$ cat src/rtl/sevenseg_reader_if.sv
// Segment bus seen by the reader: scan inputs from the display side,
// decoded digit state back out.
interface sevenseg_reader_if #(
  parameter int NUM_DIGITS = 4
);
  logic                    sample_en;
  logic [6:0]              seg_in;
  logic [NUM_DIGITS-1:0]   dig_sel;
  logic [4*NUM_DIGITS-1:0] digits;
  logic [NUM_DIGITS-1:0]   digit_valid;
  logic [NUM_DIGITS-1:0]   digit_err;
  logic                    update;
  logic                    frame_done;
  logic                    sel_err;

  modport master (
    output sample_en, seg_in, dig_sel,
    input  digits, digit_valid, digit_err,
    input  update, frame_done, sel_err
  );

  modport slave (
    input  sample_en, seg_in, dig_sel,
    output digits, digit_valid, digit_err,
    output update, frame_done, sel_err
  );
endinterface

$ cat src/rtl/sevenseg_reader.sv
// 7-segment scan receiver: debounces each digit's pattern and
// decodes it back to a hex nibble, flagging illegal glyphs.
module sevenseg_reader #(
  parameter int NUM_DIGITS = 4,
  parameter int STABLE_CNT = 3,
  parameter int CNT_W      = 4
) (
  input logic              clk,
  input logic              rst_n,
  sevenseg_reader_if.slave bus
);

  localparam logic [CNT_W-1:0] STBL = CNT_W'(STABLE_CNT);
  localparam logic [NUM_DIGITS-1:0] ONE = NUM_DIGITS'(1);

  logic [CNT_W-1:0]        cnt_q, cnt_d;
  logic [NUM_DIGITS-1:0]   last_sel_q, last_sel_d;
  logic [6:0]              last_seg_q, last_seg_d;
  logic [NUM_DIGITS-1:0]   seen_q, seen_d;
  logic [4*NUM_DIGITS-1:0] digits_q, digits_d;
  logic [NUM_DIGITS-1:0]   valid_q, valid_d;
  logic [NUM_DIGITS-1:0]   err_q, err_d;
  logic                    update_q, update_d;
  logic                    frame_q, frame_d;
  logic                    selerr_q, selerr_d;

  logic       onehot;
  logic       same;
  logic       latch;
  logic [4:0] gl;

  // {hit, nibble}; exact match against the encoder's glyph set
  function automatic logic [4:0] glyph(input logic [6:0] s);
    unique case (s)
      7'h7E:   glyph = 5'h10;
      7'h30:   glyph = 5'h11;
      7'h6D:   glyph = 5'h12;
      7'h79:   glyph = 5'h13;
      7'h33:   glyph = 5'h14;
      7'h5B:   glyph = 5'h15;
      7'h5F:   glyph = 5'h16;
      7'h70:   glyph = 5'h17;
      7'h7F:   glyph = 5'h18;
      7'h7B:   glyph = 5'h19;
      7'h77:   glyph = 5'h1A;
      7'h1F:   glyph = 5'h1B;
      7'h4E:   glyph = 5'h1C;
      7'h3D:   glyph = 5'h1D;
      7'h4F:   glyph = 5'h1E;
      7'h47:   glyph = 5'h1F;
      default: glyph = 5'h00;
    endcase
  endfunction

  assign onehot = (bus.dig_sel != '0) &&
                  ((bus.dig_sel & (bus.dig_sel - ONE)) == '0);
  assign same   = (bus.dig_sel == last_sel_q) &&
                  (bus.seg_in == last_seg_q);
  assign gl     = glyph(bus.seg_in);

  always_comb begin
    cnt_d      = cnt_q;
    last_sel_d = last_sel_q;
    last_seg_d = last_seg_q;
    selerr_d   = 1'b0;
    if (bus.sample_en) begin
      if (!onehot) begin
        selerr_d   = 1'b1;
        cnt_d      = '0;
        last_sel_d = '0;
      end else if (same) begin
        cnt_d = (cnt_q < STBL) ? cnt_q + CNT_W'(1) : STBL;
      end else begin
        cnt_d      = CNT_W'(1);
        last_sel_d = bus.dig_sel;
        last_seg_d = bus.seg_in;
      end
    end
  end

  // One latch per stable run: only on the edge into saturation
  assign latch = bus.sample_en && onehot &&
                 (cnt_d == STBL) && (cnt_q < STBL);

  always_comb begin
    digits_d = digits_q;
    valid_d  = valid_q;
    err_d    = err_q;
    seen_d   = seen_q;
    update_d = 1'b0;
    frame_d  = 1'b0;
    if (latch) begin
      update_d = 1'b1;
      for (int i = 0; i < NUM_DIGITS; i++) begin
        if (bus.dig_sel[i]) begin
          if (gl[4]) begin
            digits_d[4*i +: 4] = gl[3:0];
            valid_d[i]         = 1'b1;
            err_d[i]           = 1'b0;
          end else if (bus.seg_in == 7'h00) begin
            digits_d[4*i +: 4] = 4'h0;
            valid_d[i]         = 1'b0;
            err_d[i]           = 1'b0;
          end else begin
            valid_d[i] = 1'b0;
            err_d[i]   = 1'b1;
          end
        end
      end
      if (&(seen_q | bus.dig_sel)) begin
        frame_d = 1'b1;
        seen_d  = '0;
      end else begin
        seen_d = seen_q | bus.dig_sel;
      end
    end
  end

  always_ff @(posedge clk) begin
    if (!rst_n) begin
      cnt_q      <= '0;
      last_sel_q <= '0;
      last_seg_q <= '0;
      seen_q     <= '0;
      digits_q   <= '0;
      valid_q    <= '0;
      err_q      <= '0;
      update_q   <= 1'b0;
      frame_q    <= 1'b0;
      selerr_q   <= 1'b0;
    end else begin
      cnt_q      <= cnt_d;
      last_sel_q <= last_sel_d;
      last_seg_q <= last_seg_d;
      seen_q     <= seen_d;
      digits_q   <= digits_d;
      valid_q    <= valid_d;
      err_q      <= err_d;
      update_q   <= update_d;
      frame_q    <= frame_d;
      selerr_q   <= selerr_d;
    end
  end

  assign bus.digits      = digits_q;
  assign bus.digit_valid = valid_q;
  assign bus.digit_err   = err_q;
  assign bus.update      = update_q;
  assign bus.frame_done  = frame_q;
  assign bus.sel_err     = selerr_q;

endmodule

$ cat src/flat_wrapper.sv
// flat-port wrapper written by rule: the top's interface ports become plain ports
module sevenseg_reader_flat 
#(
  parameter int NUM_DIGITS = 4,
  parameter int STABLE_CNT = 3,
  parameter int CNT_W      = 4
)
  (clk, rst_n, bus_sample_en, bus_seg_in, bus_dig_sel, bus_digits, bus_digit_valid, bus_digit_err, bus_update, bus_frame_done, bus_sel_err);
  sevenseg_reader_if #(.NUM_DIGITS(NUM_DIGITS)) bus_i ();
  input logic clk;
  input logic rst_n;
  input wire logic [$bits(bus_i.sample_en)-1:0] bus_sample_en;
  input wire logic [$bits(bus_i.seg_in)-1:0] bus_seg_in;
  input wire logic [$bits(bus_i.dig_sel)-1:0] bus_dig_sel;
  output wire logic [$bits(bus_i.digits)-1:0] bus_digits;
  output wire logic [$bits(bus_i.digit_valid)-1:0] bus_digit_valid;
  output wire logic [$bits(bus_i.digit_err)-1:0] bus_digit_err;
  output wire logic [$bits(bus_i.update)-1:0] bus_update;
  output wire logic [$bits(bus_i.frame_done)-1:0] bus_frame_done;
  output wire logic [$bits(bus_i.sel_err)-1:0] bus_sel_err;
  assign bus_i.sample_en = bus_sample_en;
  assign bus_i.seg_in = bus_seg_in;
  assign bus_i.dig_sel = bus_dig_sel;
  assign bus_digits = bus_i.digits;
  assign bus_digit_valid = bus_i.digit_valid;
  assign bus_digit_err = bus_i.digit_err;
  assign bus_update = bus_i.update;
  assign bus_frame_done = bus_i.frame_done;
  assign bus_sel_err = bus_i.sel_err;
  sevenseg_reader #(.NUM_DIGITS(NUM_DIGITS), .STABLE_CNT(STABLE_CNT), .CNT_W(CNT_W)) u_core (.clk(clk), .rst_n(rst_n), .bus(bus_i));
endmodule
$ cat config.mk
export PLATFORM = asap7
export DESIGN_NAME = sevenseg_reader_flat
export DESIGN_NICKNAME = d
export VERILOG_FILES = /design/src/rtl/sevenseg_reader_if.sv /design/src/rtl/sevenseg_reader.sv /design/src/flat_wrapper.sv
export SDC_FILE = /design/constraint.sdc
export NUM_CORES = 1
export LEC_CHECK = 0
export BUFFER_PORTS_ARGS = -buffer_cell BUFx2_ASAP7_75t_R
export CORE_UTILIZATION = 40
export CORNER = BC
export CTS_BUF_LIST = BUFx4_ASAP7_75t_R BUFx8_ASAP7_75t_R
export CTS_CLUSTER_SIZE = 25
export DETAILED_ROUTE_END_ITERATION = 8
export SLEW_MARGIN = 20
export SYNTH_ARGS = -nofsm -noshare
export SYNTH_HDL_FRONTEND = slang
export SYNTH_SLANG_ARGS = --single-unit
export TNS_END_PERCENT = 20
$ cat constraint.sdc
# times in ps, capacitances in fF
create_clock -name clk -period 400 [get_ports clk]
set_clock_uncertainty 15 [all_clocks]
set_input_delay 0 -clock clk [delete_from_list [all_inputs] [get_ports clk]]
set_output_delay 0 -clock clk [all_outputs]
set_load 5 [all_outputs]
## After elaboration in Yosys (flattened, before gate mapping)

Index checks and enable logic that the tools add are counted.

| word-level totals | value |
|---|---|
| register bits after elaboration | 46 |
| word-level logic and storage cells | 83 |
| output and inout port bits | 27 |
| input port bits | 14 |

| operators by class | value |
|---|---|
| bitwise logic cells | 3 |
| magnitude comparators | 1 |
| reduce and logical (&&, ||, !) cells | 22 |
| equal/unequal tests | 20 |
| mux-type cells | 16 |
| add/sub/neg operators | 2 |

Operator list:

| cell | count |
|---|---|
| $eq 7x7->1 const B | 12 |
| $pmux 5 s16 | 1 |
| $mux 4 | 9 |
| $eq 7x6->1 const B | 3 |
| $reduce_and 3->1 | 5 |
| $reduce_and 2->1 | 7 |
| $eq 7x5->1 const B | 1 |
| $eq 7x7->1 | 1 |
| $logic_not 7->1 | 1 |
| $mux 1 | 6 |
| $logic_and 1x1->1 | 5 |
| $add 4x1->4 const B | 1 |
| $and 4x4->4 | 1 |
| $eq 4x2->1 const B | 1 |
| $eq 4x4->1 | 1 |
| $logic_not 4->1 | 1 |
| $lt 4x2->1 const B | 1 |
| $or 4x4->4 | 1 |
| $reduce_and 4->1 | 1 |
| $reduce_bool 4->1 | 1 |
| $sub 4x1->4 const B | 1 |
| $ne 2x2->1 const B | 1 |
| $reduce_bool 2->1 | 1 |
| $not 1->1 | 1 |

## Longest topological paths before layout

Gate-level depths: netlist of run 1.

| logic depth | value |
|---|---|
| depth after elaboration | 10 |
| mapped depth | 9 |
| mapped depth without buffers | 7 |

## Worst setup path before layout of run 1

Ideal clock, no wire load.

| timing path | value |
|---|---|
| kind | register to register |
| start | register u_core.last_sel_q[3] |
| end | register u_core.digits_q[0], in the netlist u_core.bus.digits[0] |
| arrival time | 238.9 ps |
| stages on the path, launching flop included | 9 |
| period minus slack after synthesis | 261.0 ps |
| buffers on the path | 1 |
| data required time | 377.9 ps |
| slack | 139.0 ps |
| setup time | 7.1 ps |
| cell sequence | DFFHQNx1 XNOR2x2 OR4x1 OR3x2 OA21x2 BUFx6f OR4x2 OR3x2 AO21x2 |

| on the way | value |
|---|---|
| word-level cells in the longest chain between the ends | 9 |

RTL lines:

| item | line | RTL |
|---|---|---|
| start, declared | sevenseg_reader.sv:17 | `logic [NUM_DIGITS-1:0] last_sel_q, last_sel_d;` |
| start signal, assigned | sevenseg_reader.sv:133 | `last_sel_q <= last_sel_d;` |
| $eq 4x4->1 | sevenseg_reader.sv:57 | `assign same = (bus.dig_sel == last_sel_q) &&` |
| $logic_and 1x1->1 | sevenseg_reader.sv:57 |  |
| $mux 4 | sevenseg_reader.sv:71 | `end else if (same) begin` |
| $mux 4 | sevenseg_reader.sv:67 | `if (!onehot) begin` |
| $mux 4 | sevenseg_reader.sv:66 | `if (bus.sample_en) begin` |
| $eq 4x2->1 | sevenseg_reader.sv:83 | `(cnt_d == STBL) && (cnt_q < STBL);` |
| $logic_and 1x1->1 | sevenseg_reader.sv:82 | `assign latch = bus.sample_en && onehot &&` |
| $logic_and 1x1->1 | sevenseg_reader.sv:83 |  |
| $reduce_and 3->1 (no source line) | - |  |
| end signal, assigned | sevenseg_reader.sv:136 | `digits_q <= digits_d;` |
| end, declared | sevenseg_reader.sv:20 | `logic [4*NUM_DIGITS-1:0] digits_q, digits_d;` |

No other way between the ends.
A chain may end at the register's enable or synchronous reset.

## Worst setup path after layout of run 1

| timing path | value |
|---|---|
| start | register u_core.last_sel_q[3] |
| end | register u_core.digits_q[6], in the netlist u_core.bus.digits[6] |

Same word-level chain as after synthesis.

==> results of run 1 <==
[metrics by stage]
step	cells	setup WS, ps	area (µm²)
2_1_floorplan	316	139.0	38.96
3_3_place_gp	409	136.1	42.24
3_5_place_dp	409	134.7	42.24
4_1_cts	453	130.3	45.69
5_1_grt	453	123.0	45.69
6_report	453	128.4	45.69
[final timing paths]
kind                             start              endpoint  slack (ps)  cells after the start
setup / recovery  u_core.last_sel_q[3]  u_core.bus.digits[6]         128                      8
setup reg to reg  u_core.last_sel_q[3]  u_core.bus.digits[6]         128                      8
hold / removal           bus_seg_in[5]  u_core.last_seg_q[5]           1                      4
hold reg to reg   u_core.bus.digits[3]  u_core.bus.digits[3]          26                      1
[cells by family (layout without fill, tap and decap cells)]
logic type	Yosys count	count (layout)	synth area share (%)
DFF	46	46	34.43
and+or+nand+nor	124	124	31.47
AOI/OAI and AO/OA	63	63	18.30
xor gates and xnor gates	13	13	5.576
buffers and inverters	70	135	10.22
[state kept, by name (all words and copies together), names as in the netlist]
register	flops
u_core.bus.digit_err	4
u_core.bus.digit_valid	4
u_core.bus.digits	16
u_core.bus.frame_done	1
u_core.bus.sel_err	1
u_core.bus.update	1
u_core.cnt_q	4
u_core.last_seg_q	7
u_core.last_sel_q	4
u_core.seen_q	4
[critical path: cells and delay by family (launching register included)]
kind | cells | cell delay [ps]
compound gates | 2 | 32
xor+xnor | 1 | 27
buf+inv | 1 | 13
flops | 1 | 45
simple gates | 4 | 129
[routing by layer]
layer  vias to the layer above  wire (µm)  GRT usage (%)  share of wire, %
M7                           -          0              0                 0
M6                           0          0              0                 0
M5                           0         18          1.657               2.3
M4                          29         65          1.977               8.3
M3                         147        364          13.21                46
M2                        1577        335          17.23                43
M1                        1213          -              -                 -
[power groups by stage]
stage / combinational (mW) / sequential (mW) / clock (mW)
after floorplan: 0.0455 / 0.185 / 0
after global placement: 0.0506 / 0.186 / 0
after detailed placement: 0.0505 / 0.186 / 0
after CTS: 0.0585 / 0.179 / 0.104
after global routing: 0.0612 / 0.179 / 0.109
final: 0.0585 / 0.178 / 0.104
[cell type report]
type / count / share of cell area, %
clock buffers: 6 / 1.500
clock inverters: 2 / 0.3191
inverters: 51 / 4.914
multi-input cells: 200 / 47.19
flip-flops and latches: 46 / 29.36
well taps: 72 / 4.595
repair buffers: 76 / 12.13
[cell usage after synthesis, drive strengths merged]
cell type | count | area share, %
OA211 | 11 | 3.3
OA21 | 11 | 2.9
DFFHQN | 46 | 34
AOI21 | 1 | 0.30
AND3 | 10 | 2.2
NOR3 | 2 | 0.82
XNOR2 | 11 | 4.7
AOI211 | 1 | 0.45
AND5 | 5 | 1.9
OAI21 | 8 | 2.4
AO21 | 19 | 4.4
OR5 | 6 | 1.8
NAND3 | 2 | 0.82
AO32 | 3 | 0.90
OA31 | 2 | 1.1
BUF | 19 | 4.5
XOR2 | 2 | 0.86
NOR2 | 6 | 1.3
OAI22 | 4 | 1.5
NAND2 | 22 | 4.9
OR3 | 12 | 2.8
AND4 | 20 | 5.4
AO221 | 2 | 0.75
INV | 51 | 5.8
OR4 | 13 | 3.4
AND2 | 26 | 6.0
AO22 | 1 | 0.34
[repair_timing]
action,4_1_cts,5_1_grt
endpoints found under the setup margin,0,0
endpoints found under the hold margin,46,0
hold buffers,36,0
==> metrics.txt, run 1 <==
# TYPE chip_impl_metric gauge
chip_impl_metric{name="sequentialPowerShare",unit="%"} 52.4
chip_impl_info{name="timing.critical_path.slowest_stage_cell",value="AND5x2"} 1
chip_impl_metric{name="die_area",unit="µm²"} 140.8
chip_impl_metric{name="routed_via_density",unit=""} 6.547
chip_impl_metric{name="cts_htree_levels",unit=""} 2
chip_impl_metric{name="period_minus_slack",unit="ps"} 271.6
chip_impl_metric{name="yosys.cell_types.count",unit=""} 39
chip_impl_metric{name="mappedNetlistArea",unit="µm²"} 38.96
chip_impl_metric{name="netSwitchingFraction",unit="%"} 27.75
chip_impl_metric{name="fin_setup_tns",unit="ps"} 0
chip_impl_metric{name="finish.utilization",unit="%"} 47.83
chip_impl_metric{name="floorplan.initialDensity",unit="%"} 40.78
chip_impl_metric{name="post_synth.cell_area_avg",unit="µm²"} 0.1233
chip_impl_info{name="status",value="finished clean"} 1
chip_impl_metric{name="worst_ep_arrival_time",unit="ps"} 294
chip_impl_metric{name="maxCapViolations",unit=""} 0
chip_impl_metric{name="num-nets-final",unit=""} 394
chip_impl_metric{name="clkTransAtPathRegs",unit="ps"} 20
chip_impl_metric{name="maxSlewViolCount",unit=""} 0
chip_impl_metric{name="cts.repair_timing.setup_buffer_count",unit=""} 0
chip_impl_info{name="mostFrequentLayoutCell",value="BUFx2"} 1
chip_impl_metric{name="number_of_buffers_created_by_cts",unit=""} 5
chip_impl_metric{name="syn2layout_area_growth",unit="%"} 17.29
chip_impl_metric{name="ant_nets",unit=""} 0
chip_impl_metric{name="critPathMaxFanout",unit=""} 17
chip_impl_metric{name="port_buffers",unit=""} 40
chip_impl_metric{name="wl_per_cell",unit="µm"} 1.728
chip_impl_info{name="most-common-layout-cells",value="76 x BUFx2, 50 x INVx1, 46 x DFFHQNx1, 25 x AND2x2, 22 x NAND2x1"} 1
chip_impl_info{name="timing.hold.worst.class",value="input port to flip-flop"} 1
chip_impl_info{name="crit_type",value="flip-flop to flip-flop"} 1
chip_impl_metric{name="cts_repair_resize_count",unit=""} 0
chip_impl_metric{name="postRouteWirelength",unit="µm"} 783
chip_impl_metric{name="worst-slew-pin-transition",unit="ps"} 120.4
chip_impl_metric{name="setup_viol",unit=""} 0
chip_impl_metric{name="timing.slew.headroom",unit="%"} 62.37
chip_impl_metric{name="cpPeakStageDelay",unit="ps"} 46
chip_impl_metric{name="cts_sinks",unit=""} 46
chip_impl_info{name="cell_by_cell_trace_of_the_critical_path",value="XNOR2x2 > OR4x1 > OR3x2 > OAI21x1 > AND5x2 > AND4x1 > BUFx2 > AO21x1"} 1
chip_impl_metric{name="power.density_cell_area",unit="mW/mm²"} 7456
chip_impl_metric{name="worst_skew_pair.late_latency",unit="ps"} 43
chip_impl_metric{name="worst_case_clock_buffer_depth",unit=""} 2
chip_impl_info{name="tritoncts",value="done"} 1
chip_impl_metric{name="ys_ff_latch",unit=""} 46
chip_impl_metric{name="placeableCoreArea",unit="µm²"} 95.53
chip_impl_metric{name="drt_first_iter_violations",unit=""} 67
chip_impl_metric{name="max_freq",unit="GHz"} 3.682
chip_impl_info{name="startpoint_class",value="flip-flop"} 1
chip_impl_metric{name="die_h",unit="µm"} 11.87
chip_impl_metric{name="grt_pass1_vias",unit=""} 2788
chip_impl_metric{name="place.gp.congestion",unit=""} 0.5305
chip_impl_metric{name="ir_worst_vdd",unit="V"} 0.001901
chip_impl_metric{name="via_count",unit=""} 2966
chip_impl_metric{name="grt_pass1_wl",unit="mm"} 1.277
chip_impl_metric{name="yosysWarnings",unit=""} 1
chip_impl_metric{name="power_switching",unit="mW"} 0.09455
chip_impl_metric{name="hold_violations",unit=""} 0
chip_impl_metric{name="leakagePower",unit="nW"} 29.76
chip_impl_metric{name="antenna_cells_inserted",unit=""} 0
chip_impl_metric{name="synthCells",unit=""} 316
chip_impl_metric{name="dp.final_hpwl",unit="µm"} 559.3
chip_impl_metric{name="yosysSeqAreaShare",unit="%"} 34.43
chip_impl_info{name="clock-root-buffer",value="BUFx4"} 1
chip_impl_metric{name="die_w",unit="µm"} 11.87
chip_impl_metric{name="floorplan.io_pins",unit=""} 41
chip_impl_metric{name="ff_latch_area",unit="µm²"} 13.41
chip_impl_metric{name="post_synthesis_net_count",unit=""} 330
chip_impl_metric{name="multi_input_comb_area",unit="µm²"} 21.56
chip_impl_metric{name="drt-pass1-iter-count",unit=""} 4
chip_impl_metric{name="intPower",unit="mW"} 0.2461
chip_impl_metric{name="drc",unit=""} 0
chip_impl_metric{name="grt_overflow",unit=""} 0
chip_impl_metric{name="whs",unit="ps"} 1.453
chip_impl_metric{name="worstPathRequired",unit="ps"} 422
chip_impl_metric{name="fin_crit_sh",unit="%"} 67.89
chip_impl_metric{name="p_comb_share",unit="%"} 17.2
chip_impl_metric{name="total_grt_usage",unit="%"} 6.977
chip_impl_metric{name="p_clk_share",unit="%"} 30.4
chip_impl_info{name="worst_setup_path_end_kind",value="flip-flop"} 1
chip_impl_metric{name="std_cell_rows",unit=""} 36
chip_impl_metric{name="totalPowerFinal",unit="mW"} 0.3407
chip_impl_metric{name="grt_max_degree",unit=""} 45
chip_impl_metric{name="filler_cell_count",unit=""} 543
chip_impl_info{name="rsz_0062_raised_after_global_routing",value="no"} 1
chip_impl_metric{name="final_layout_size_suffix_gt1_share",unit="%"} 39.90
Power figures use the tool's default switching activity.
==> run 2: changes to the inputs <==
==> constraint.sdc (replaced) <==
# times in ps, capacitances in fF
create_clock -name clk -period 250 [get_ports clk]
set_clock_uncertainty 15 [all_clocks]
set_input_delay 0 -clock clk [delete_from_list [all_inputs] [get_ports clk]]
set_output_delay 0 -clock clk [all_outputs]
set_load 5 [all_outputs]
==> run 2 against run 1 <==
The run now ends with setup timing unresolved. Power increased by 60%. Critical path depth fell by 1. Worst setup slack worse by 130 ps. Register-to-register slack worse by 130 ps. Cell area up 4.4%. Clock power grew 49%. Wire length increased by 1.3%. Sequential share of layout area down 1.2 points. Combinational power rose by 79%. Die area stayed put. Critical path type unchanged. Largest cell class unchanged.
==> metrics.txt, run 2 (synthesis gave the netlist of run 1 again) <==
# TYPE chip_impl_metric gauge
chip_impl_metric{name="via_count",unit=""} 3035
chip_impl_metric{name="p_comb_share",unit="%"} 19.2
chip_impl_metric{name="worst_ep_arrival_time",unit="ps"} 271
chip_impl_info{name="setup.worst_path.start",value="u_core.last_sel_q[3]"} 1
chip_impl_metric{name="final_cell_area",unit="µm²"} 47.71
chip_impl_metric{name="grt_pass1_vias",unit=""} 2814
chip_impl_metric{name="syn2layout_area_growth",unit="%"} 22.45
chip_impl_info{name="status",value="finished with violations"} 1
chip_impl_metric{name="maxSlewViolCount",unit=""} 0
chip_impl_metric{name="ir_worst_vdd",unit="V"} 0.003309
chip_impl_metric{name="instances_no_fill",unit=""} 476
chip_impl_metric{name="std_cell_rows",unit=""} 36
chip_impl_info{name="tritoncts",value="done"} 1
chip_impl_metric{name="finalWorstSetupSlack",unit="ps"} -4.962
chip_impl_metric{name="die_h",unit="µm"} 11.87
chip_impl_metric{name="timing.slew.headroom",unit="%"} 66.60
chip_impl_metric{name="ant_nets",unit=""} 0
chip_impl_info{name="startpoint_class",value="flip-flop"} 1
chip_impl_metric{name="fin_setup_tns",unit="ps"} -7.955
chip_impl_metric{name="netSwitchingFraction",unit="%"} 28.81
chip_impl_metric{name="num-nets-final",unit=""} 417
chip_impl_metric{name="postRouteWirelength",unit="µm"} 793
chip_impl_metric{name="dp.final_hpwl",unit="µm"} 584.2
chip_impl_metric{name="grt_overflow",unit=""} 0
chip_impl_metric{name="place.gp.congestion",unit=""} 0.5372
chip_impl_metric{name="post_dp_cell_area",unit="µm²"} 44.34
chip_impl_info{name="min-delay-start",value="bus_seg_in[1]"} 1
chip_impl_metric{name="whs",unit="ps"} 2.669
chip_impl_metric{name="clkTransAtPathRegs",unit="ps"} 21
chip_impl_metric{name="cts_htree_levels",unit=""} 2
chip_impl_metric{name="worst_case_clock_buffer_depth",unit=""} 2
chip_impl_metric{name="power_switching",unit="mW"} 0.1567
chip_impl_metric{name="placeableCoreArea",unit="µm²"} 95.53
chip_impl_metric{name="grt_max_degree",unit=""} 45
chip_impl_info{name="rsz_0062_raised_after_global_routing",value="yes"} 1
chip_impl_info{name="crit_type",value="flip-flop to flip-flop"} 1
chip_impl_metric{name="drc",unit=""} 0
chip_impl_metric{name="power.density_cell_area",unit="mW/mm²"} 11410
chip_impl_metric{name="finish.utilization",unit="%"} 49.94
chip_impl_info{name="timing.hold.worst.class",value="input port to flip-flop"} 1
chip_impl_metric{name="port_buffers",unit=""} 40
chip_impl_metric{name="routed_via_density",unit=""} 6.376
chip_impl_metric{name="fin_crit_sh",unit="%"} 102.0
chip_impl_metric{name="worst_skew_pair.late_latency",unit="ps"} 44
chip_impl_metric{name="floorplan.initialDensity",unit="%"} 40.78
chip_impl_metric{name="final_layout_size_suffix_gt1_share",unit="%"} 43.56
chip_impl_metric{name="placed_cells_incl_taps",unit=""} 433
chip_impl_metric{name="p_clk_share",unit="%"} 28.4
chip_impl_metric{name="critPathMaxFanout",unit=""} 8
chip_impl_info{name="violations",value="setup timing"} 1
chip_impl_metric{name="leakagePower",unit="nW"} 32.26
chip_impl_metric{name="intPower",unit="mW"} 0.3874
chip_impl_metric{name="floorplan.io_pins",unit=""} 41
chip_impl_info{name="most-common-layout-cells",value="74 x BUFx2, 50 x INVx1, 46 x DFFHQNx1, 25 x AND2x2, 24 x BUFx3"} 1
chip_impl_metric{name="totalPowerFinal",unit="mW"} 0.5441
chip_impl_metric{name="cts_sinks",unit=""} 46
chip_impl_metric{name="post-place-ws",unit="ps"} -2.781
chip_impl_metric{name="number_of_buffers_created_by_cts",unit=""} 5
chip_impl_info{name="worst_r2r_startpoint",value="u_core.last_sel_q[3]"} 1
chip_impl_metric{name="drt_first_iter_violations",unit=""} 48
chip_impl_metric{name="largest_register_ffs",unit=""} 16
chip_impl_info{name="mostFrequentLayoutCell",value="BUFx2"} 1
chip_impl_metric{name="worst-slew-pin-transition",unit="ps"} 106.9
chip_impl_metric{name="die_w",unit="µm"} 11.87
chip_impl_info{name="worst_setup_path_end_kind",value="flip-flop"} 1
chip_impl_metric{name="max_freq",unit="GHz"} 3.922
chip_impl_metric{name="die_area",unit="µm²"} 140.8
chip_impl_metric{name="grt_pass1_wl",unit="mm"} 1.275
chip_impl_metric{name="setup_viol",unit=""} 4
chip_impl_metric{name="antenna_cells_inserted",unit=""} 0
chip_impl_metric{name="worstPathRequired",unit="ps"} 266
chip_impl_metric{name="period_minus_slack",unit="ps"} 255.0
chip_impl_metric{name="drt-pass1-iter-count",unit=""} 6
chip_impl_metric{name="wl_per_cell",unit="µm"} 1.666
chip_impl_info{name="clock-root-buffer",value="BUFx4"} 1
chip_impl_metric{name="sequentialPowerShare",unit="%"} 52.4
chip_impl_metric{name="hold_violations",unit=""} 0
chip_impl_metric{name="total_grt_usage",unit="%"} 7.003
chip_impl_metric{name="maxCapViolations",unit=""} 0
run 2: cell count changes in the layout (fill, tap and decap cells not counted), sizes merged:
cell | before | now
BUF | 82 | 104
INV | 53 | 54
run 2: layer usage:
| layer | wire length [µm] | GRT usage, % | part of all wire [%] | vias to the layer above |
|---|---|---|---|---|
| M7 | 0 | 0 | 0 | - |
| M2 | 327 | 16.38 | 41 | 1584 |
| M6 | 0 | 0 | 0 | 0 |
| M4 | 74 | 2.239 | 9.3 | 24 |
| M1 | - | - | - | 1260 |
| M5 | 19 | 1.355 | 2.4 | 0 |
| M3 | 372 | 14.05 | 47 | 167 |
run 2: critical path: stages, from the launching register on:
cell      delay [ps]
DFFHQNx1          43
XNOR2x2           26
OR4x1             29
OR3x2             28
OA21x2            20
OR4x2             37
OR3x2             32
AOI211x1          11
run 2: cell type report:
cell class,instances,area (µm²)
fillers,521,47.82
multi-input cells,200,21.58
flip-flops and latches,46,13.41
repair buffers,99,7.611
inverters,51,2.245
well taps,72,2.100
clock buffers,5,0.5103
clock inverters,3,0.2479
run 2: final timing paths:
| check | to | slack (ps) | depth (start not counted) |
|---|---|---|---|
| max | u_core.bus.digits[3] | -5 | 7 |
| min | u_core.last_seg_q[1] | 3 | 5 |
| max reg2reg | u_core.bus.digits[3] | -5 | 7 |
| min reg2reg | u_core.bus.digits[3] | 27 | 1 |
run 2: what timing repair did:
item,CTS,global route
gates cloned,0,0
resized for setup,0,2
pin swaps,1,1
hold buffers,34,0
endpoints found under the hold margin,46,0
endpoints found under the setup margin,5,15
setup buffers,0,1
run 2: power by group through the flow:
| stage | sequential [mW] | combinational [mW] | clock, mW |
|---|---|---|---|
| floorplan | 0.297 | 0.0728 | 0 |
| global placement | 0.296 | 0.0918 | 0 |
| detailed placement | 0.296 | 0.0921 | 0 |
| CTS | 0.285 | 0.104 | 0.158 |
| global route | 0.285 | 0.109 | 0.164 |
| finish | 0.285 | 0.105 | 0.155 |
==> run 3: changes to the inputs <==
--- a/config.mk
+++ b/config.mk
@@ -5,6 +5,7 @@
 export SDC_FILE = /design/constraint.sdc
 export NUM_CORES = 1
 export LEC_CHECK = 0
+export ABC_AREA = 1
 export BUFFER_PORTS_ARGS = -buffer_cell BUFx2_ASAP7_75t_R
 export CORE_UTILIZATION = 40
 export CORNER = BC
==> run 3 against run 2 <==
The run now ends clean. First-iteration DRC count fell by 27%. Count of clock-buffer cells in the layout rose by 1. Die area rose by 8.4%. Via count barely moved. Critical path depth rose by 4. Synthesized cell count rose by 9.8%.
==> metrics.txt, run 3 <==
# TYPE chip_impl_metric gauge
chip_impl_metric{name="post_synthesis_net_count",unit=""} 361
chip_impl_metric{name="post-place-ws",unit="ps"} 7.038
chip_impl_metric{name="dp.final_hpwl",unit="µm"} 602.8
chip_impl_metric{name="drt_first_iter_violations",unit=""} 35
chip_impl_metric{name="clkTransAtPathRegs",unit="ps"} 20
chip_impl_metric{name="p_comb_share",unit="%"} 22.0
chip_impl_metric{name="maxSlewViolCount",unit=""} 0
chip_impl_metric{name="final_layout_size_suffix_gt1_share",unit="%"} 32.51
chip_impl_metric{name="total_grt_usage",unit="%"} 6.709
chip_impl_metric{name="p_clk_share",unit="%"} 28.1
chip_impl_metric{name="multi_input_comb_area",unit="µm²"} 25.43
chip_impl_info{name="timing.hold.worst.class",value="input port to flip-flop"} 1
chip_impl_metric{name="drc",unit=""} 0
chip_impl_info{name="ys.flop_type",value="DFFHQNx1"} 1
chip_impl_info{name="synth_commonest_cells",value="62 x INVx1, 46 x DFFHQNx1, 36 x AOI21x1, 36 x NOR2x1, 32 x NAND2x1"} 1
chip_impl_metric{name="fin_crit_sh",unit="%"} 97.63
chip_impl_info{name="crit_type",value="flip-flop to flip-flop"} 1
chip_impl_metric{name="port_buffers",unit=""} 40
chip_impl_metric{name="die_w",unit="µm"} 12.36
chip_impl_metric{name="syn2layout_area_growth",unit="%"} 22.28
chip_impl_metric{name="yosys.cell_types.count",unit=""} 29
chip_impl_metric{name="filler_cell_count",unit=""} 589
chip_impl_metric{name="largest_register_ffs",unit=""} 16
chip_impl_metric{name="worst_skew_pair.late_latency",unit="ps"} 44
chip_impl_info{name="startpoint_class",value="flip-flop"} 1
chip_impl_metric{name="instances_no_fill",unit=""} 519
chip_impl_info{name="setup.worst_path.start",value="u_core.last_seg_q[1]"} 1
chip_impl_metric{name="placeableCoreArea",unit="µm²"} 105.8
chip_impl_metric{name="timing.slew.headroom",unit="%"} 76.35
chip_impl_metric{name="synthCells",unit=""} 347
chip_impl_metric{name="postRouteWirelength",unit="µm"} 793
chip_impl_metric{name="sequentialPowerShare",unit="%"} 49.9
chip_impl_metric{name="ant_nets",unit=""} 0
chip_impl_metric{name="power_switching",unit="mW"} 0.1694
chip_impl_metric{name="worst_case_clock_buffer_depth",unit=""} 2
chip_impl_metric{name="cts_htree_levels",unit=""} 2
chip_impl_metric{name="place.gp.congestion",unit=""} 0.5194
chip_impl_metric{name="std_cell_rows",unit=""} 38
chip_impl_info{name="worst_r2r_startpoint",value="u_core.last_seg_q[1]"} 1
chip_impl_metric{name="whs",unit="ps"} 1.490
chip_impl_metric{name="cts.repair_timing.setup_buffer_count",unit=""} 0
chip_impl_metric{name="grt_overflow",unit=""} 0
chip_impl_metric{name="routed_via_density",unit=""} 5.852
chip_impl_metric{name="wl_per_cell",unit="µm"} 1.528
chip_impl_metric{name="grt_pass1_wl",unit="mm"} 1.329
chip_impl_info{name="tritoncts",value="done"} 1
chip_impl_metric{name="synth_top_cell_area_share",unit="%"} 31.25
chip_impl_metric{name="max_freq",unit="GHz"} 4.097
chip_impl_metric{name="ys_ff_latch",unit=""} 46
chip_impl_metric{name="drt-pass1-iter-count",unit=""} 3
chip_impl_metric{name="maxCapViolations",unit=""} 0
chip_impl_info{name="min-delay-start",value="bus_dig_sel[2]"} 1
chip_impl_metric{name="die_area",unit="µm²"} 152.7
chip_impl_info{name="worst_setup_path_end_kind",value="flip-flop"} 1
chip_impl_metric{name="via_count",unit=""} 3037
chip_impl_metric{name="hold_violations",unit=""} 0
chip_impl_metric{name="power.density_cell_area",unit="mW/mm²"} 10920
chip_impl_info{name="clock-root-buffer",value="BUFx4"} 1
chip_impl_metric{name="totalPowerFinal",unit="mW"} 0.5729
chip_impl_metric{name="ff_latch_area",unit="µm²"} 13.41
chip_impl_metric{name="intPower",unit="mW"} 0.4035
chip_impl_metric{name="worstPathRequired",unit="ps"} 271
chip_impl_metric{name="floorplan.io_pins",unit=""} 41
chip_impl_metric{name="floorplan.initialDensity",unit="%"} 40.56
chip_impl_metric{name="netSwitchingFraction",unit="%"} 29.56
chip_impl_metric{name="grt_pass1_vias",unit=""} 2956
chip_impl_metric{name="ir_worst_vdd",unit="V"} 0.003440
chip_impl_info{name="rsz_0062_raised_after_global_routing",value="no"} 1
chip_impl_metric{name="worst_ep_arrival_time",unit="ps"} 265
chip_impl_metric{name="fin_setup_tns",unit="ps"} 0
chip_impl_metric{name="synth_async_sr_flop_share",unit="%"} 0
chip_impl_metric{name="setup_viol",unit=""} 0
chip_impl_metric{name="yosysSeqAreaShare",unit="%"} 31.25
chip_impl_metric{name="mappedNetlistArea",unit="µm²"} 42.92
chip_impl_metric{name="worst_r2r_path_depth",unit=""} 11
chip_impl_metric{name="post_synth.cell_area_avg",unit="µm²"} 0.1237
chip_impl_metric{name="grt_max_degree",unit=""} 21
chip_impl_metric{name="placed_cells_incl_taps",unit=""} 462
chip_impl_metric{name="die_h",unit="µm"} 12.36
chip_impl_metric{name="worst-slew-pin-transition",unit="ps"} 75.67
chip_impl_metric{name="yosysWarnings",unit=""} 1
chip_impl_metric{name="number_of_buffers_created_by_cts",unit=""} 5
chip_impl_metric{name="antenna_cells_inserted",unit=""} 0
chip_impl_metric{name="critPathMaxFanout",unit=""} 9
chip_impl_info{name="most-common-layout-cells",value="90 x BUFx2, 62 x INVx1, 46 x DFFHQNx1, 36 x NOR2x1, 36 x AOI21x1"} 1
chip_impl_metric{name="leakagePower",unit="nW"} 32.31
chip_impl_metric{name="cts_sinks",unit=""} 46
chip_impl_info{name="synth.area.top_cells",value="DFFHQNx1 31%, AOI21x1 9.8%, NAND3x1 9.0%, NOR2x1 7.3%, OAI21x1 6.8%"} 1
chip_impl_metric{name="num-nets-final",unit=""} 457
chip_impl_metric{name="finalWorstSetupSlack",unit="ps"} 5.935
chip_impl_info{name="synth_area_leader_cell",value="DFFHQNx1"} 1
chip_impl_info{name="mostFrequentLayoutCell",value="BUFx2"} 1
chip_impl_metric{name="period_minus_slack",unit="ps"} 244.1
chip_impl_info{name="post-synth-top-count-cell",value="INVx1"} 1
chip_impl_info{name="status",value="finished clean"} 1
chip_impl_metric{name="worstHoldPathCells",unit=""} 5
-- run 3: changes by cell type in the layout (fill, tap and decap cells not counted), sizes merged, moves of 17 or more --
cell / before / now
AOI21: 1 / 36
NOR2: 6 / 36
NAND3: 2 / 24
AND4: 20 / 1
AND2: 26 / 8
OAI21: 8 / 25
-- run 3: metal layers --
layer	vias to the layer above	track usage, %	wire length [µm]
M7	-	0	0
M6	0	0	0
M5	0	1.697	23
M4	24	1.958	41
M3	100	14.09	395
M2	1613	14.78	332
M1	1300	-	-
-- run 3: repair_timing --
action                                  CTS  global route
endpoints found under the hold margin    46             1
hold buffers                             49             1
gates resized for setup                   0             1
endpoints found under the setup margin    0             4
-- run 3: worst paths after layout --
check / endpoint / slack (ps)
worst max-delay path: u_core.bus.digit_valid[1] / 6
worst min-delay path: u_core.last_sel_q[2] / 1
worst max register to register: u_core.bus.digit_valid[1] / 6
worst min register to register: u_core.seen_q[0] / 21
-- run 3: logic make-up after synthesis --
family / after synthesis / synth area share, %
AND/OR/NAND/NOR: 121 / 30.20
AO/OA/AOI/OAI: 86 / 22.72
buffers and inverters: 78 / 9.817
flip-flops: 46 / 31.25
XOR/XNOR: 16 / 6.012
-- run 3: critical path, cell delays in order, from the launching register on --
cell	delay, ps
DFFHQNx1	51
XNOR2x2	27
NOR2x1	8
NAND2x1	11
NOR2x1	14
NAND3x1	13
AOI21x1	21
NAND3x1	14
BUFx3	25
OAI21x1	11
AOI21x1	11
BUFx2	14
-- run 3: power groups by stage --
stage          Clock (mW)  Sequential (mW)  Combinational (mW)
2_1_floorplan           0            0.297              0.0947
3_3_place_gp            0            0.297               0.109
3_5_place_dp            0            0.297               0.110
4_1_cts             0.164            0.286               0.125
5_1_grt             0.172            0.286               0.132
6_report            0.161            0.286               0.126
-- run 3: per-stage QoR --
stage                     utilization (%)  instance area, µm²
after global routing                49.60               52.49
after detailed placement            45.32               47.95
final                               49.60               52.49
after CTS                           49.41               52.28
after global placement              45.32               47.95
after floorplan                         -               42.92
-- run 3: area by class of cell --
cell class	count	share of cell area, %
sequential	46	25.56
clock inverter	1	0.1389
tap	76	4.222
timing repair buffer	102	14.83
clock buffer	6	1.306
multi-input combinational	223	48.44
inverter	65	5.500
